--- src/rtl/seed_ram_arbiter.sv ---
// Round-robin arbiter sharing the single-port Toeplitz seed RAM between host writes and the seed reader.
// Grants one cycle after a request is sampled in IDLE; reads return RD_LAT cycles after the grant; requesters hold req until gnt.
module seed_ram_arbiter #(
  parameter int ADDR_W = 7,
  parameter int DATA_W = 32,
  parameter int RD_LAT = 2,
  parameter int WORDS  = 96
) (
  input  logic              clk_in,
  input  logic              rst,
  input  logic              wr_req,
  input  logic [ADDR_W-1:0] wr_addr,
  input  logic [DATA_W-1:0] wr_data,
  output logic              wr_gnt,
  input  logic              rd_req,
  input  logic [ADDR_W-1:0] rd_addr,
  output logic              rd_gnt,
  output logic [DATA_W-1:0] rd_data,
  output logic              rd_valid,
  output logic              addr_err,
  input  logic              seed_clr,
  output logic              seed_ready,
  output logic [ADDR_W-1:0] ram_addr,
  output logic [DATA_W-1:0] ram_wdata,
  output logic              ram_we,
  output logic              ram_re,
  input  logic [DATA_W-1:0] ram_rdata
);

  localparam int CNT_W  = $clog2(WORDS + 1);
  localparam int WAIT_W = (RD_LAT > 1) ? $clog2(RD_LAT) : 1;

  typedef enum logic [1:0] {IDLE, WR, RD, RWAIT} state_t;

  state_t              state_q, state_d;
  logic                prio_rd_q, prio_rd_d;
  logic [WAIT_W-1:0]   wait_q, wait_d;
  logic [CNT_W-1:0]    cnt_q, cnt_d;
  logic                ready_q, ready_d;
  logic                rd_err_q, rd_err_d;
  logic                wr_gnt_q, wr_gnt_d;
  logic                rd_gnt_q, rd_gnt_d;
  logic                rd_valid_q, rd_valid_d;
  logic                addr_err_q, addr_err_d;
  logic                ram_we_q, ram_we_d;
  logic                ram_re_q, ram_re_d;
  logic [ADDR_W-1:0]   ram_addr_q, ram_addr_d;
  logic [DATA_W-1:0]   ram_wdata_q, ram_wdata_d;
  logic [DATA_W-1:0]   rd_data_q, rd_data_d;

  logic wr_in, rd_in, grant_wr, grant_rd, cap;

  assign wr_in = ({1'b0, wr_addr} < (ADDR_W+1)'(WORDS));
  assign rd_in = ({1'b0, rd_addr} < (ADDR_W+1)'(WORDS));

  always_comb begin
    state_d     = state_q;
    prio_rd_d   = prio_rd_q;
    wait_d      = wait_q;
    cnt_d       = cnt_q;
    ready_d     = ready_q;
    rd_err_d    = rd_err_q;
    wr_gnt_d    = 1'b0;
    rd_gnt_d    = 1'b0;
    rd_valid_d  = 1'b0;
    addr_err_d  = 1'b0;
    ram_we_d    = 1'b0;
    ram_re_d    = 1'b0;
    ram_addr_d  = ram_addr_q;
    ram_wdata_d = ram_wdata_q;
    rd_data_d   = rd_data_q;
    grant_wr    = 1'b0;
    grant_rd    = 1'b0;
    cap         = 1'b0;

    case (state_q)
      IDLE: begin
        // On contention the side that was not granted last wins
        grant_wr = wr_req && (!rd_req || !prio_rd_q);
        grant_rd = rd_req && !grant_wr;
        if (grant_wr) begin
          state_d     = WR;
          prio_rd_d   = 1'b1;
          wr_gnt_d    = 1'b1;
          ram_we_d    = wr_in;
          addr_err_d  = !wr_in;
          ram_addr_d  = wr_addr;
          ram_wdata_d = wr_data;
          if (wr_in && !ready_q) begin
            cnt_d   = cnt_q + CNT_W'(1);
            ready_d = (cnt_q == CNT_W'(WORDS - 1));
          end
        end else if (grant_rd) begin
          state_d    = RD;
          prio_rd_d  = 1'b0;
          rd_gnt_d   = 1'b1;
          ram_re_d   = rd_in;
          addr_err_d = !rd_in;
          rd_err_d   = !rd_in;
          ram_addr_d = rd_addr;
        end
      end
      WR: state_d = IDLE;
      RD: begin
        state_d = RWAIT;
        wait_d  = WAIT_W'(RD_LAT - 1);
        cap     = (RD_LAT == 1);
      end
      RWAIT: begin
        // ram_rdata is sampled on the edge RD_LAT cycles after ram_re rose
        if (wait_q == '0) begin
          state_d = IDLE;
        end else begin
          wait_d = wait_q - WAIT_W'(1);
          cap    = (wait_q == WAIT_W'(1));
        end
      end
      default: state_d = IDLE;
    endcase

    if (cap) begin
      rd_valid_d = 1'b1;
      rd_data_d  = rd_err_q ? '0 : ram_rdata;
    end

    if (seed_clr) begin
      cnt_d   = '0;
      ready_d = 1'b0;
    end
  end

  always_ff @(posedge clk_in or posedge rst) begin
    if (rst) begin
      state_q     <= IDLE;
      prio_rd_q   <= 1'b0;
      wait_q      <= '0;
      cnt_q       <= '0;
      ready_q     <= 1'b0;
      rd_err_q    <= 1'b0;
      wr_gnt_q    <= 1'b0;
      rd_gnt_q    <= 1'b0;
      rd_valid_q  <= 1'b0;
      addr_err_q  <= 1'b0;
      ram_we_q    <= 1'b0;
      ram_re_q    <= 1'b0;
      ram_addr_q  <= '0;
      ram_wdata_q <= '0;
      rd_data_q   <= '0;
    end else begin
      state_q     <= state_d;
      prio_rd_q   <= prio_rd_d;
      wait_q      <= wait_d;
      cnt_q       <= cnt_d;
      ready_q     <= ready_d;
      rd_err_q    <= rd_err_d;
      wr_gnt_q    <= wr_gnt_d;
      rd_gnt_q    <= rd_gnt_d;
      rd_valid_q  <= rd_valid_d;
      addr_err_q  <= addr_err_d;
      ram_we_q    <= ram_we_d;
      ram_re_q    <= ram_re_d;
      ram_addr_q  <= ram_addr_d;
      ram_wdata_q <= ram_wdata_d;
      rd_data_q   <= rd_data_d;
    end
  end

  assign wr_gnt     = wr_gnt_q;
  assign rd_gnt     = rd_gnt_q;
  assign rd_valid   = rd_valid_q;
  assign rd_data    = rd_data_q;
  assign addr_err   = addr_err_q;
  assign seed_ready = ready_q;
  assign ram_addr   = ram_addr_q;
  assign ram_wdata  = ram_wdata_q;
  assign ram_we     = ram_we_q;
  assign ram_re     = ram_re_q;

endmodule

--- config.mk ---
export PLATFORM = ihp-sg13g2
export DESIGN_NAME = seed_ram_arbiter
export DESIGN_NICKNAME = d
export VERILOG_FILES = /design/src/rtl/seed_ram_arbiter.sv
export SDC_FILE = /design/constraint.sdc
export NUM_CORES = 1
export LEC_CHECK = 0
export BUFFER_PORTS_ARGS = -buffer_cell sg13g2_buf_2
export CORE_ASPECT_RATIO = 1.5
export CORE_MARGIN = 30
export CORE_UTILIZATION = 49
export CTS_CLUSTER_DIAMETER = 120
export CTS_CLUSTER_SIZE = 7
export DETAILED_ROUTE_END_ITERATION = 16
export MAX_ROUTING_LAYER = Metal4
export PLACE_DENSITY = 0.81
export SYNTH_ARGS = -nofsm -noshare
export SYNTH_HDL_FRONTEND = slang
export SYNTH_SLANG_ARGS = --single-unit
--- constraint.sdc ---
create_clock -name clk_in -period 2.6 [get_ports clk_in]
set_input_delay 0.26 -clock clk_in [delete_from_list [all_inputs] [get_ports clk_in]]
set_output_delay 0.26 -clock clk_in [all_outputs]
set_load 0.02 [all_outputs]
==> results by group, run 1 <==
Worst setup path
  – Buf/Inv on CP: 3
  – CP Capture Point: rd_data[2]
  – CP arrival: 1.37 ns
  – Worst R2R Setup Slack: approximately 1.4 ns
  – Worst r2r path cells: 5
  – Worst path required time: 2.75 ns
  – CP Depth: 5
  – Crit path largest cell delay: 0.26 ns
  – CP cell instances: nand3_1 -> buf_1 -> buf_1 -> buf_1 -> o21ai_1
  – Critical R2R Capture: rd_data[2]
  – Slowest cell on crit path: nand3_1
  – Element type at the critical path start: register
  – Cell family with most CP delay: buffers and inverters
  – Worst setup path startpoint: state_q[0]
  – WS Path Type: reg2reg
  – RR Startpoint: state_q[0]
  – CP endpoint kind: register
  – Worst path most repeated cell: buf_1
  – Largest fanout on the critical path: 8

Logic synthesis
  – Synth Warn #: 1
  – Cell Area, Synth: 6742 µm²
  – Net Count, Synth: 391
  – Post-synth cell types: 23
  – Post-Syn Instances: 308
  – Post-synthesis sequential area ratio: 0.6539
  – Seq cells post-synth: 90
  – Synth Area per Inst: around 22 µm²

Floorplanning
  – Core area: 13360 µm²
  – Die width: 155.8 µm
  – # IOs: approximately 160
  – Num rows: 37
  – Tap Cells: 0
  – Starting Density: 0.5047
  – Die Height: 203.7 µm
  – Die Area: around 32000 µm²

Clocking
  – Clock Pin Slew Worst Setup and Hold Paths: 0.03 ns
  – Clock tree from TritonCTS: done
  – Clk sinks: 90
  – Post-CTS Resized: 0
  – Number of post-CTS setup repair buffers: 0
  – H-tree depth: 4
  – Root Buffer: buf_8
  – Clk Latency, worst-skew pair: ~0.29 ns
  – Hold Buf Count CTS: 0
  – Deepest clock path buffer count: 2
  – CTS Buf Count: 17

Drt
  – Routed vias: 2831
  – Drt first pass iters: 4
  – DRT iter0 DRCs: 117
  – Via density: 5.562
  – Routed WL: 16110 µm
  – WL/cell: 31.65 µm
  – # DRC: 0
  – Antenna Nets Post-Route: 0

Timing
  – Fin crit share: 0.4673
  – Slew Limit Headroom: 0.8100
  – RSZ-0062 raised after global routing: no
  – Worst Skew: roughly 0.0076 ns
  – Max-slew violations: 0
  – Worst slew pin tran: 0.4763 ns
  – Final TNS setup: 0 ns
  – Fmax: about 820 MHz
  – Worst Setup Slack, final: 1.385 ns
  – Minimum clock period: 1.215 ns
  – Final Hold Viols: 0
  – Pins over their fanout limit: 1
  – Setup violators final: 0

Run
  – # Max-Cap Violations: 0

GRT
  – Tot GR Track Use: 0.09460
  – Largest net degree at the start of global routing: 17
  – Overflow after GRT: 0
  – Initial antenna violation count: 0
  – First-pass GRT wire length: between 20000 and 25000 µm
  – Vias in the first global route: 2968

Status
  – Status: complete, but fails checks
  – Failing checks: fanout limit

Place
  – Final GP Congestion: 0.7134
  – Post-place setup slack: 1.302 ns
  – Input/output buffers: 160
  – DP HPWL: 13710 µm

Cells and area
  – Multi-input gate area: 2110 µm²
  – FF+latch area: between 4000 and 5000 µm²
  – Final #Nets: 588
  – Fillers: ~600
  – Area delta synth->final: 34.10%
  – # diodes: 0
  – Commonest non-fill, non-tap cell in the layout: buf_2
  – Fraction of final layout cells sized beyond drive strength 1: 0.3536
  – Most frequent cells in the layout: 160 x buf_2, 90 x dfrbpq_1, 70 x nand2_1, 46 x mux2_1, 40 x o21ai_1

Hold path
  – Worst hold path class: in2reg
  – Hold depth: 2
  – Critical hold path startpoint: seed_clr

Pwr
  – P_leak: 0.3443 µW
  – Power per cell area: 634.8 nW/µm²
  – Max IR drop VDD: 4.326 mV
-- worst min-delay path by stage --
stage,end
CTS,rd_data[18]
global placement,rd_data[13]
global route,rd_data[18]
floorplan,cnt_q[6]
finish,cnt_q[5]
detailed placement,rd_data[15]
-- final cells by class --
cell class	count	area share
sequential	90	0.4877
multi-input combinational	195	0.2334
timing repair buffer	193	0.1870
clock buffer	17	0.08288
inverter	8	0.005418
clock inverter	6	0.003612
-- cells in the mapped netlist, drive strengths merged --
library cell | count | area, µm²
and2 | 3 | 27.22
nand2 | 71 | 518.9
xor2 | 3 | 43.55
xnor2 | 1 | 14.52
o21ai | 40 | 362.9
mux2 | 46 | 834.6
buf | 15 | 174.2
nand3 | 4 | 36.29
nand4 | 4 | 43.55
a21oi | 5 | 45.36
nor2 | 8 | 58.06
a22oi | 1 | 10.85
and3 | 1 | 12.70
dfrbpq | 90 | 4409
and4 | 2 | 29.03
nand2b | 1 | 9.072
a21o | 2 | 25.40
or3 | 2 | 25.40
inv | 8 | 48.99
nor2b | 1 | 12.70
-- state kept, by name, indices dropped and copies added (netlist names) --
name,cells
addr_err,1
cnt_q,7
prio_rd_q,1
ram_addr,7
ram_re,1
ram_wdata,32
ram_we,1
rd_data,32
rd_err_q,1
rd_gnt,1
rd_valid,1
seed_ready,1
state_q,2
wait_q,1
wr_gnt,1
-- cells by family after synthesis --
kind of cell	after synthesis	synth area share
AND/OR/NAND/NOR	97	0.1146
flip-flops	90	0.6539
AO/OA/AOI/OAI	48	0.06593
multiplexers	46	0.1238
buffers and inverters	23	0.03310
XOR/XNOR	4	0.008611
-- report_power, final --
group / switching, µW / internal, µW
Sequential: 200 / 2690
Clock: 404 / 926
Combinational: 875 / 649
Total: 1480 / 4260
-- metrics by stage --
step	area [µm²]	util	std cells	power, µW	hold WS [ns]
6_report	9041	0.6768	509	5739	0.1419
5_1_grt	9041	0.6768	509	5980	0.1269
4_1_cts	9041	0.6768	509	5788	0.1255
3_5_place_dp	8259	0.6182	486	4445	0.2756
3_3_place_gp	8259	0.6182	486	4397	0.2713
2_1_floorplan	6742	-	308	3765	0.2832
-- per-layer routing --
layer,wire length [µm],global-route usage
Metal5,0,-
Metal4,217,0.003798
Metal3,6503,0.09885
Metal2,9387,0.1801
Note: power is estimated with default switching activity, not from simulation.
==> inputs of run 2 (changes only) <==
CORE_UTILIZATION = 44   (was 49)
PLACE_DENSITY = 0.77   (was 0.81)
clock period = 1.1 ns   (was 2.6 ns; I/O delays follow)
==> run 2 against run 1 <==
Effect of this change:
- the flow still finishes with violations (fanout limit)
- die area up 7.4%
- global-route usage rose by 0.13 points
- count of clock-buffer cells in the layout is the same
==> results by group, run 2 (synthesis gave the netlist of run 1 again) <==
Place
  – DP HPWL: 13680 µm (was 13710 µm)
  – Post-place setup slack: 0.003432 ns (was 1.302 ns)
  – Final GP Congestion: 0.7141 (was 0.7134)
  – Input/output buffers: 160 (unchanged)

Cells and area
  – Fillers: 679 (was 609)
  – Multi-input gate area: 2114 µm² (was 2110 µm²)
  – Most frequent cells in the layout: 171 x buf_2, 90 x dfrbpq_1, 70 x nand2_1, 49 x dlygate4sd3_1, 46 x mux2_1 (was 160 x buf_2, 90 x dfrbpq_1, 70 x nand2_1, 46 x mux2_1, 40 x o21ai_1)
  – Commonest non-fill, non-tap cell in the layout: buf_2 (unchanged)
  – FF+latch area: 4409 µm² (unchanged)
  – Fraction of final layout cells sized beyond drive strength 1: 0.3521 (was 0.3536)
  – Area delta synth->final: 48.49% (was 34.10%)
  – Final #Nets: 647 (was 588)
  – # diodes: 0 (unchanged)

Status
  – Failing checks: fanout limit (unchanged)
  – Status: complete, but fails checks (unchanged)

Worst setup path
  – Crit path largest cell delay: 0.23 ns (was 0.26 ns)
  – Buf/Inv on CP: 3 (unchanged)
  – WS Path Type: reg2reg (unchanged)
  – RR Startpoint: state_q[1] (was state_q[0])
  – Worst setup path startpoint: state_q[1] (was state_q[0])
  – CP endpoint kind: register (unchanged)
  – Element type at the critical path start: register (unchanged)
  – Cell family with most CP delay: buffers and inverters (unchanged)
  – CP cell instances: nor2_2 -> nand2_2 -> inv_4 -> buf_1 -> buf_8 -> mux2_1 (was nand3_1 -> buf_1 -> buf_1 -> buf_1 -> o21ai_1)
  – Largest fanout on the critical path: 8 (unchanged)
  – Worst path required time: 1.27 ns (was 2.75 ns)
  – Slowest cell on crit path: dfrbpq_1 (was nand3_1)
  – CP arrival: 1.17 ns (was 1.37 ns)

Pwr
  – Total Power: 13880 µW (was 5739 µW)
  – Max IR drop VDD: 30.83 mV (was 4.326 mV)
  – P_leak: 0.4272 µW (was 0.3443 µW)
  – Power per cell area: 1387 nW/µm² (was 634.8 nW/µm²)

Clocking
  – Clock tree from TritonCTS: done (unchanged)
  – Root Buffer: buf_8 (unchanged)
  – Deepest clock path buffer count: 2 (unchanged)
  – H-tree depth: 4 (unchanged)
  – Clock Pin Slew Worst Setup and Hold Paths: 0.03 ns (about the same)
  – CTS Buf Count: 17 (unchanged)
  – Clk Latency, worst-skew pair: 0.29 ns (about the same)
  – Clk sinks: 90 (unchanged)

Timing
  – Max-slew violations: 0 (unchanged)
  – Final TNS setup: 0 ns (unchanged)
  – Fmax: 1001 MHz (was 823.1 MHz)
  – Worst Skew: 0.006207 ns (was 0.007626 ns)
  – Worst Setup Slack, final: 0.1010 ns (was 1.385 ns)
  – Worst slew pin tran: 0.2082 ns (was 0.4763 ns)
  – Setup violators final: 0 (unchanged)
  – Fin crit share: 0.9082 (was 0.4673)
  – RSZ-0062 raised after global routing: no (unchanged)
  – Slew Limit Headroom: 0.9170 (was 0.8100)
  – Final Hold Viols: 0 (unchanged)
  – Pins over their fanout limit: 1 (unchanged)
  – Minimum clock period: 0.9990 ns (was 1.215 ns)

Drt
  – WL Metal3: 7121 µm (was 6503 µm)
  – Metal4 Routed Length: 217 µm (unchanged)
  – Drt first pass iters: 4 (unchanged)
  – Antenna Nets Post-Route: 0 (unchanged)
  – Via density: 5.548 (was 5.562)
  – Metal2 wire length: 10120 µm (was 9387 µm)
  – Routed vias: 3151 (was 2831)
  – DRT iter0 DRCs: 122 (was 117)
  – # DRC: 0 (unchanged)
  – Routed WL: 17460 µm (was 16110 µm)
  – WL/cell: 30.74 µm (was 31.65 µm)

Floorplanning
  – Die width: 161.1 µm (was 155.8 µm)
  – Die Height: 211.6 µm (was 203.7 µm)
  – Die Area: 34080 µm² (was 31730 µm²)
  – Num rows: 40 (was 37)
  – Tap Cells: 0 (unchanged)
  – Starting Density: 0.4424 (was 0.5047)
  – # IOs: 161 (unchanged)
  – Core area: 15240 µm² (was 13360 µm²)

Hold path
  – Worst hold path class: in2reg (unchanged)
  – Critical hold path startpoint: ram_rdata[28] (was seed_clr)

GRT
  – Initial antenna violation count: 0 (unchanged)
  – Largest net degree at the start of global routing: 17 (unchanged)
  – Tot GR Track Use: 0.09593 (was 0.09460)
  – Vias in the first global route: 3269 (was 2968)
  – Overflow after GRT: 0 (unchanged)
  – First-pass GRT wire length: 25290 µm (was 23110 µm)

Run
  – # Max-Cap Violations: 0 (unchanged)
==> run 2: cell types whose count changed in the layout (fill, tap and decap cells not counted), sizes merged <==
cell and delta:
buf +10, dlygate4sd3 +49
==> run 2: report_power, final <==
group / switching (µW) / internal, µW
combinational: 2160 / 1750
sequential: 459 / 6350
clock: 978 / 2190
==> run 2: final cells by class <==
cell class | instances | area share
sequential | 90 | 0.4404
timing repair buffer | 252 | 0.2649
multi-input combinational | 195 | 0.2111
clock buffer | 17 | 0.07485
inverter | 8 | 0.005437
clock inverter | 6 | 0.003262
==> run 2: worst reg2reg max path, stage delays in order (launching register included) <==
cell and delay (ns):
dfrbpq_1 0.23, nor2_2 0.13, nand2_2 0.09, inv_4 0.07, buf_1 0.11, buf_8 0.10, mux2_1 0.16
==> run 2: path summary, 6_finish.rpt <==
check / endpoint / slack, ns / cells after the start
max: ram_wdata[11] / 0.10 / 6
max in group asynchronous: ram_wdata[27] / 0.69 / 4
max reg2reg: ram_wdata[11] / 0.10 / 6
min reg2reg: rd_data[25] / 0.28 / 2
min: rd_data[28] / 0.007 / 3
min in group asynchronous: rd_gnt / 0.06 / 2
==> run 2: metal layers <==
layer	part of all wire	track usage
Metal5	0	-
Metal4	0.012	0
Metal3	0.41	0.09964
Metal2	0.58	0.1870
==> run 2: timing repair <==
item | 4_1_cts | 5_1_grt
setup buffers | 0 | 1
hold buffers | 48 | 1
hold endpoints to repair | 53 | 1
setup endpoints to repair | 0 | 17
gates resized for setup | 0 | 2
==> run 2: metrics by stage <==
step | instance area [µm²] | instances | hold WS, ns | utilization
2_1_floorplan | 6748 | 308 | 0.1627 | -
3_3_place_gp | 8410 | 495 | 0.2712 | 0.5518
3_5_place_dp | 8410 | 495 | 0.2761 | 0.5518
4_1_cts | 9976 | 566 | 0.0006926 | 0.6545
5_1_grt | 10010 | 568 | 0.0001407 | 0.6569
6_report | 10010 | 568 | 0.007338 | 0.6569
==> inputs of run 3 (changes only) <==
BUFFER_PORTS_ARGS = -buffer_cell sg13g2_buf_4   (was -buffer_cell sg13g2_buf_2)
==> run 3 against run 2 <==
Effect of this change:
- the flow still finishes with violations (fanout limit)
- global-route usage rose by 0.43 points
- sequential power rose by 1%
- flip-flop and latch count did not move
- sequential share of layout area fell by 4.0 points
- clock power barely moved
- routed wire length rose by 3.2%
- count of clock-buffer cells in the layout did not move
- design area rose by 10%
- combinational power rose by 14%
- critical path depth did not move
- largest cell class unchanged
- die area did not move
- register-to-register slack barely moved
==> results by group, run 3 (synthesis gave the netlist of run 1 again) <==
Floorplanning
  – Die Area: 34080 µm² (unchanged)
  – Starting Density: 0.4424 (unchanged)
  – Num rows: 40 (unchanged)
  – # IOs: 161 (unchanged)
  – Core area: 15240 µm² (unchanged)
  – Tap Cells: 0 (unchanged)
  – Die width: 161.1 µm (unchanged)
  – Die Height: 211.6 µm (unchanged)

Clocking
  – Deepest clock path buffer count: 2 (unchanged)
  – CTS Buf Count: 17 (unchanged)
  – Clock tree from TritonCTS: done (unchanged)
  – Clk Latency, worst-skew pair: 0.29 ns (about the same)
  – Clock Pin Slew Worst Setup and Hold Paths: 0.03 ns (about the same)
  – Clk sinks: 90 (unchanged)
  – H-tree depth: 4 (unchanged)
  – Root Buffer: buf_8 (unchanged)

Timing
  – Pins over their fanout limit: 1 (unchanged)
  – Minimum clock period: 1.044 ns (was 0.9990 ns)
  – Setup violators final: 0 (unchanged)
  – Worst Skew: 0.005586 ns (was 0.006207 ns)
  – Slew Limit Headroom: 0.9107 (was 0.9170)
  – RSZ-0062 raised after global routing: no (unchanged)
  – Worst slew pin tran: 0.2238 ns (was 0.2082 ns)
  – Fmax: 957.6 MHz (was 1001 MHz)
  – Fin crit share: 0.9494 (was 0.9082)
  – Final Hold Viols: 0 (unchanged)
  – Final TNS setup: 0 ns (unchanged)
  – Max-slew violations: 0 (unchanged)

Drt
  – DRT iter0 DRCs: 168 (was 122)
  – Metal2 wire length: 10530 µm (was 10120 µm)
  – Antenna Nets Post-Route: 0 (unchanged)
  – Metal4 Routed Length: 303 µm (was 217 µm)
  – Routed WL: 18030 µm (was 17460 µm)
  – # DRC: 0 (unchanged)
  – Via density: 5.425 (was 5.548)
  – Routed vias: 3130 (was 3151)
  – Drt first pass iters: 4 (unchanged)
  – WL Metal3: 7187 µm (was 7121 µm)
  – WL/cell: 31.24 µm (was 30.74 µm)

Pwr
  – Power per cell area: 1318 nW/µm² (was 1387 nW/µm²)
  – Max IR drop VDD: 13.28 mV (was 30.83 mV)
  – P_leak: 0.3922 µW (was 0.4272 µW)

GRT
  – Overflow after GRT: 0 (unchanged)
  – Largest net degree at the start of global routing: 17 (unchanged)
  – Tot GR Track Use: 0.1002 (was 0.09593)
  – First-pass GRT wire length: 26140 µm (was 25290 µm)
  – Initial antenna violation count: 0 (unchanged)
  – Vias in the first global route: 3347 (was 3269)

Place
  – # placed instances: 495 (unchanged)
  – Input/output buffers: 160 (unchanged)
  – Final GP Congestion: 0.7224 (was 0.7141)
  – Placed cell area: 9261 µm² (was 8410 µm²)
  – DP HPWL: 14120 µm (was 13680 µm)

Cells and area
  – Final #Nets: 656 (was 647)
  – Area delta synth->final: 63.29% (was 48.49%)
  – Fraction of final layout cells sized beyond drive strength 1: 0.3484 (was 0.3521)
  – # diodes: 0 (unchanged)
  – Non-Filler Instances: 577 (was 568)
  – Commonest non-fill, non-tap cell in the layout: buf_4 (was buf_2)
  – Design Area, Final: 11010 µm² (was 10010 µm²)
  – Most frequent cells in the layout: 164 x buf_4, 90 x dfrbpq_1, 70 x nand2_1, 58 x dlygate4sd3_1, 46 x mux2_1 (was 171 x buf_2, 90 x dfrbpq_1, 70 x nand2_1, 49 x dlygate4sd3_1, 46 x mux2_1)

Worst setup path
  – CP endpoint kind: register (unchanged)
  – Element type at the critical path start: input port (was register)
  – CP arrival: 1.21 ns (was 1.17 ns)
  – Largest fanout on the critical path: 4 (was 8)
  – WS Path Type: in2reg (was reg2reg)
  – Worst path required time: 1.27 ns (about the same)

Hold path
  – Worst hold path class: in2reg (unchanged)

Status
  – Status: complete, but fails checks (unchanged)
  – Failing checks: fanout limit (unchanged)

Run
  – # Max-Cap Violations: 0 (unchanged)
## run 3: changes by cell type in the layout (fill, tap and decap cells not counted)
cell	change
buf_4	+159
and4_1	-1
and4_2	+1
buf_2	-157
nor2_1	+1
dlygate4sd3_1	+9
buf_1	-1
buf_8	-1
nor2_2	-1
## run 3: final cells by class
| type | instances | area (µm²) |
|---|---|---|
| Clock buffer | 17 | 749.3 |
| Clock inverter | 6 | 32.66 |
| Fill cell | 606 | 4231 |
| Inverter | 8 | 54.43 |
| Multi-Input combinational cell | 195 | 2112 |
| Sequential cell | 90 | 4409 |
| Timing Repair Buffer | 261 | 3652 |
## run 3: critical path, stage by stage
cell and delay [ns]:
dlygate4sd3_1 0.36, buf_4 0.08, a22oi_1 0.18, and4_2 0.27, nand4_1 0.13, a21oi_1 0.08
## run 3: path summary, 6_finish.rpt
kind	start	to	cells past startpoint	slack (ns)
setup / recovery	wr_addr[5]	seed_ready	6	0.06
hold / removal	wr_data[3]	ram_wdata[3]	2	0.01
setup reg to reg	state_q[0]	ram_wdata[5]	5	0.09
hold reg to reg	rd_data[25]	rd_data[25]	2	0.29
max in group asynchronous	rst	cnt_q[2]	4	0.67
min in group asynchronous	rst	rd_data[17]	2	0.03
## run 3: what timing repair did
item	4_1_cts	5_1_grt
hold endpoints to repair	60	4
hold buffers	54	4
resized for setup	0	3
endpoints found under the setup margin	0	19
setup buffers	0	1
## run 3: report_power, final
group / switching [µW] / internal (µW) / total [µW]
logic: 2140 / 2330 / 4470
clock network: 972 / 2190 / 3160
registers: 528 / 6350 / 6880
## run 3: per-stage QoR
stage	hold slack, ns	worst slack [ns]	power, µW	utilization
6_report	0.01345	0.05570	14510	0.7224
5_1_grt	0.001042	0.003228	15130	0.7224
4_1_cts	0.00008241	0.01359	14590	0.7168
3_5_place_dp	0.2760	0.03190	11270	0.6076
3_3_place_gp	0.2708	0.07413	11150	0.6076
2_1_floorplan	0.1627	0.1836	8882	-
## run 3: per-layer routing
metal,part of all wire,GRT usage,vias up
Metal1,-,-,1652
Metal4,0.017,0,0
Metal3,0.40,0.1009,28
Metal2,0.58,0.1995,1450
Metal5,0,-,-
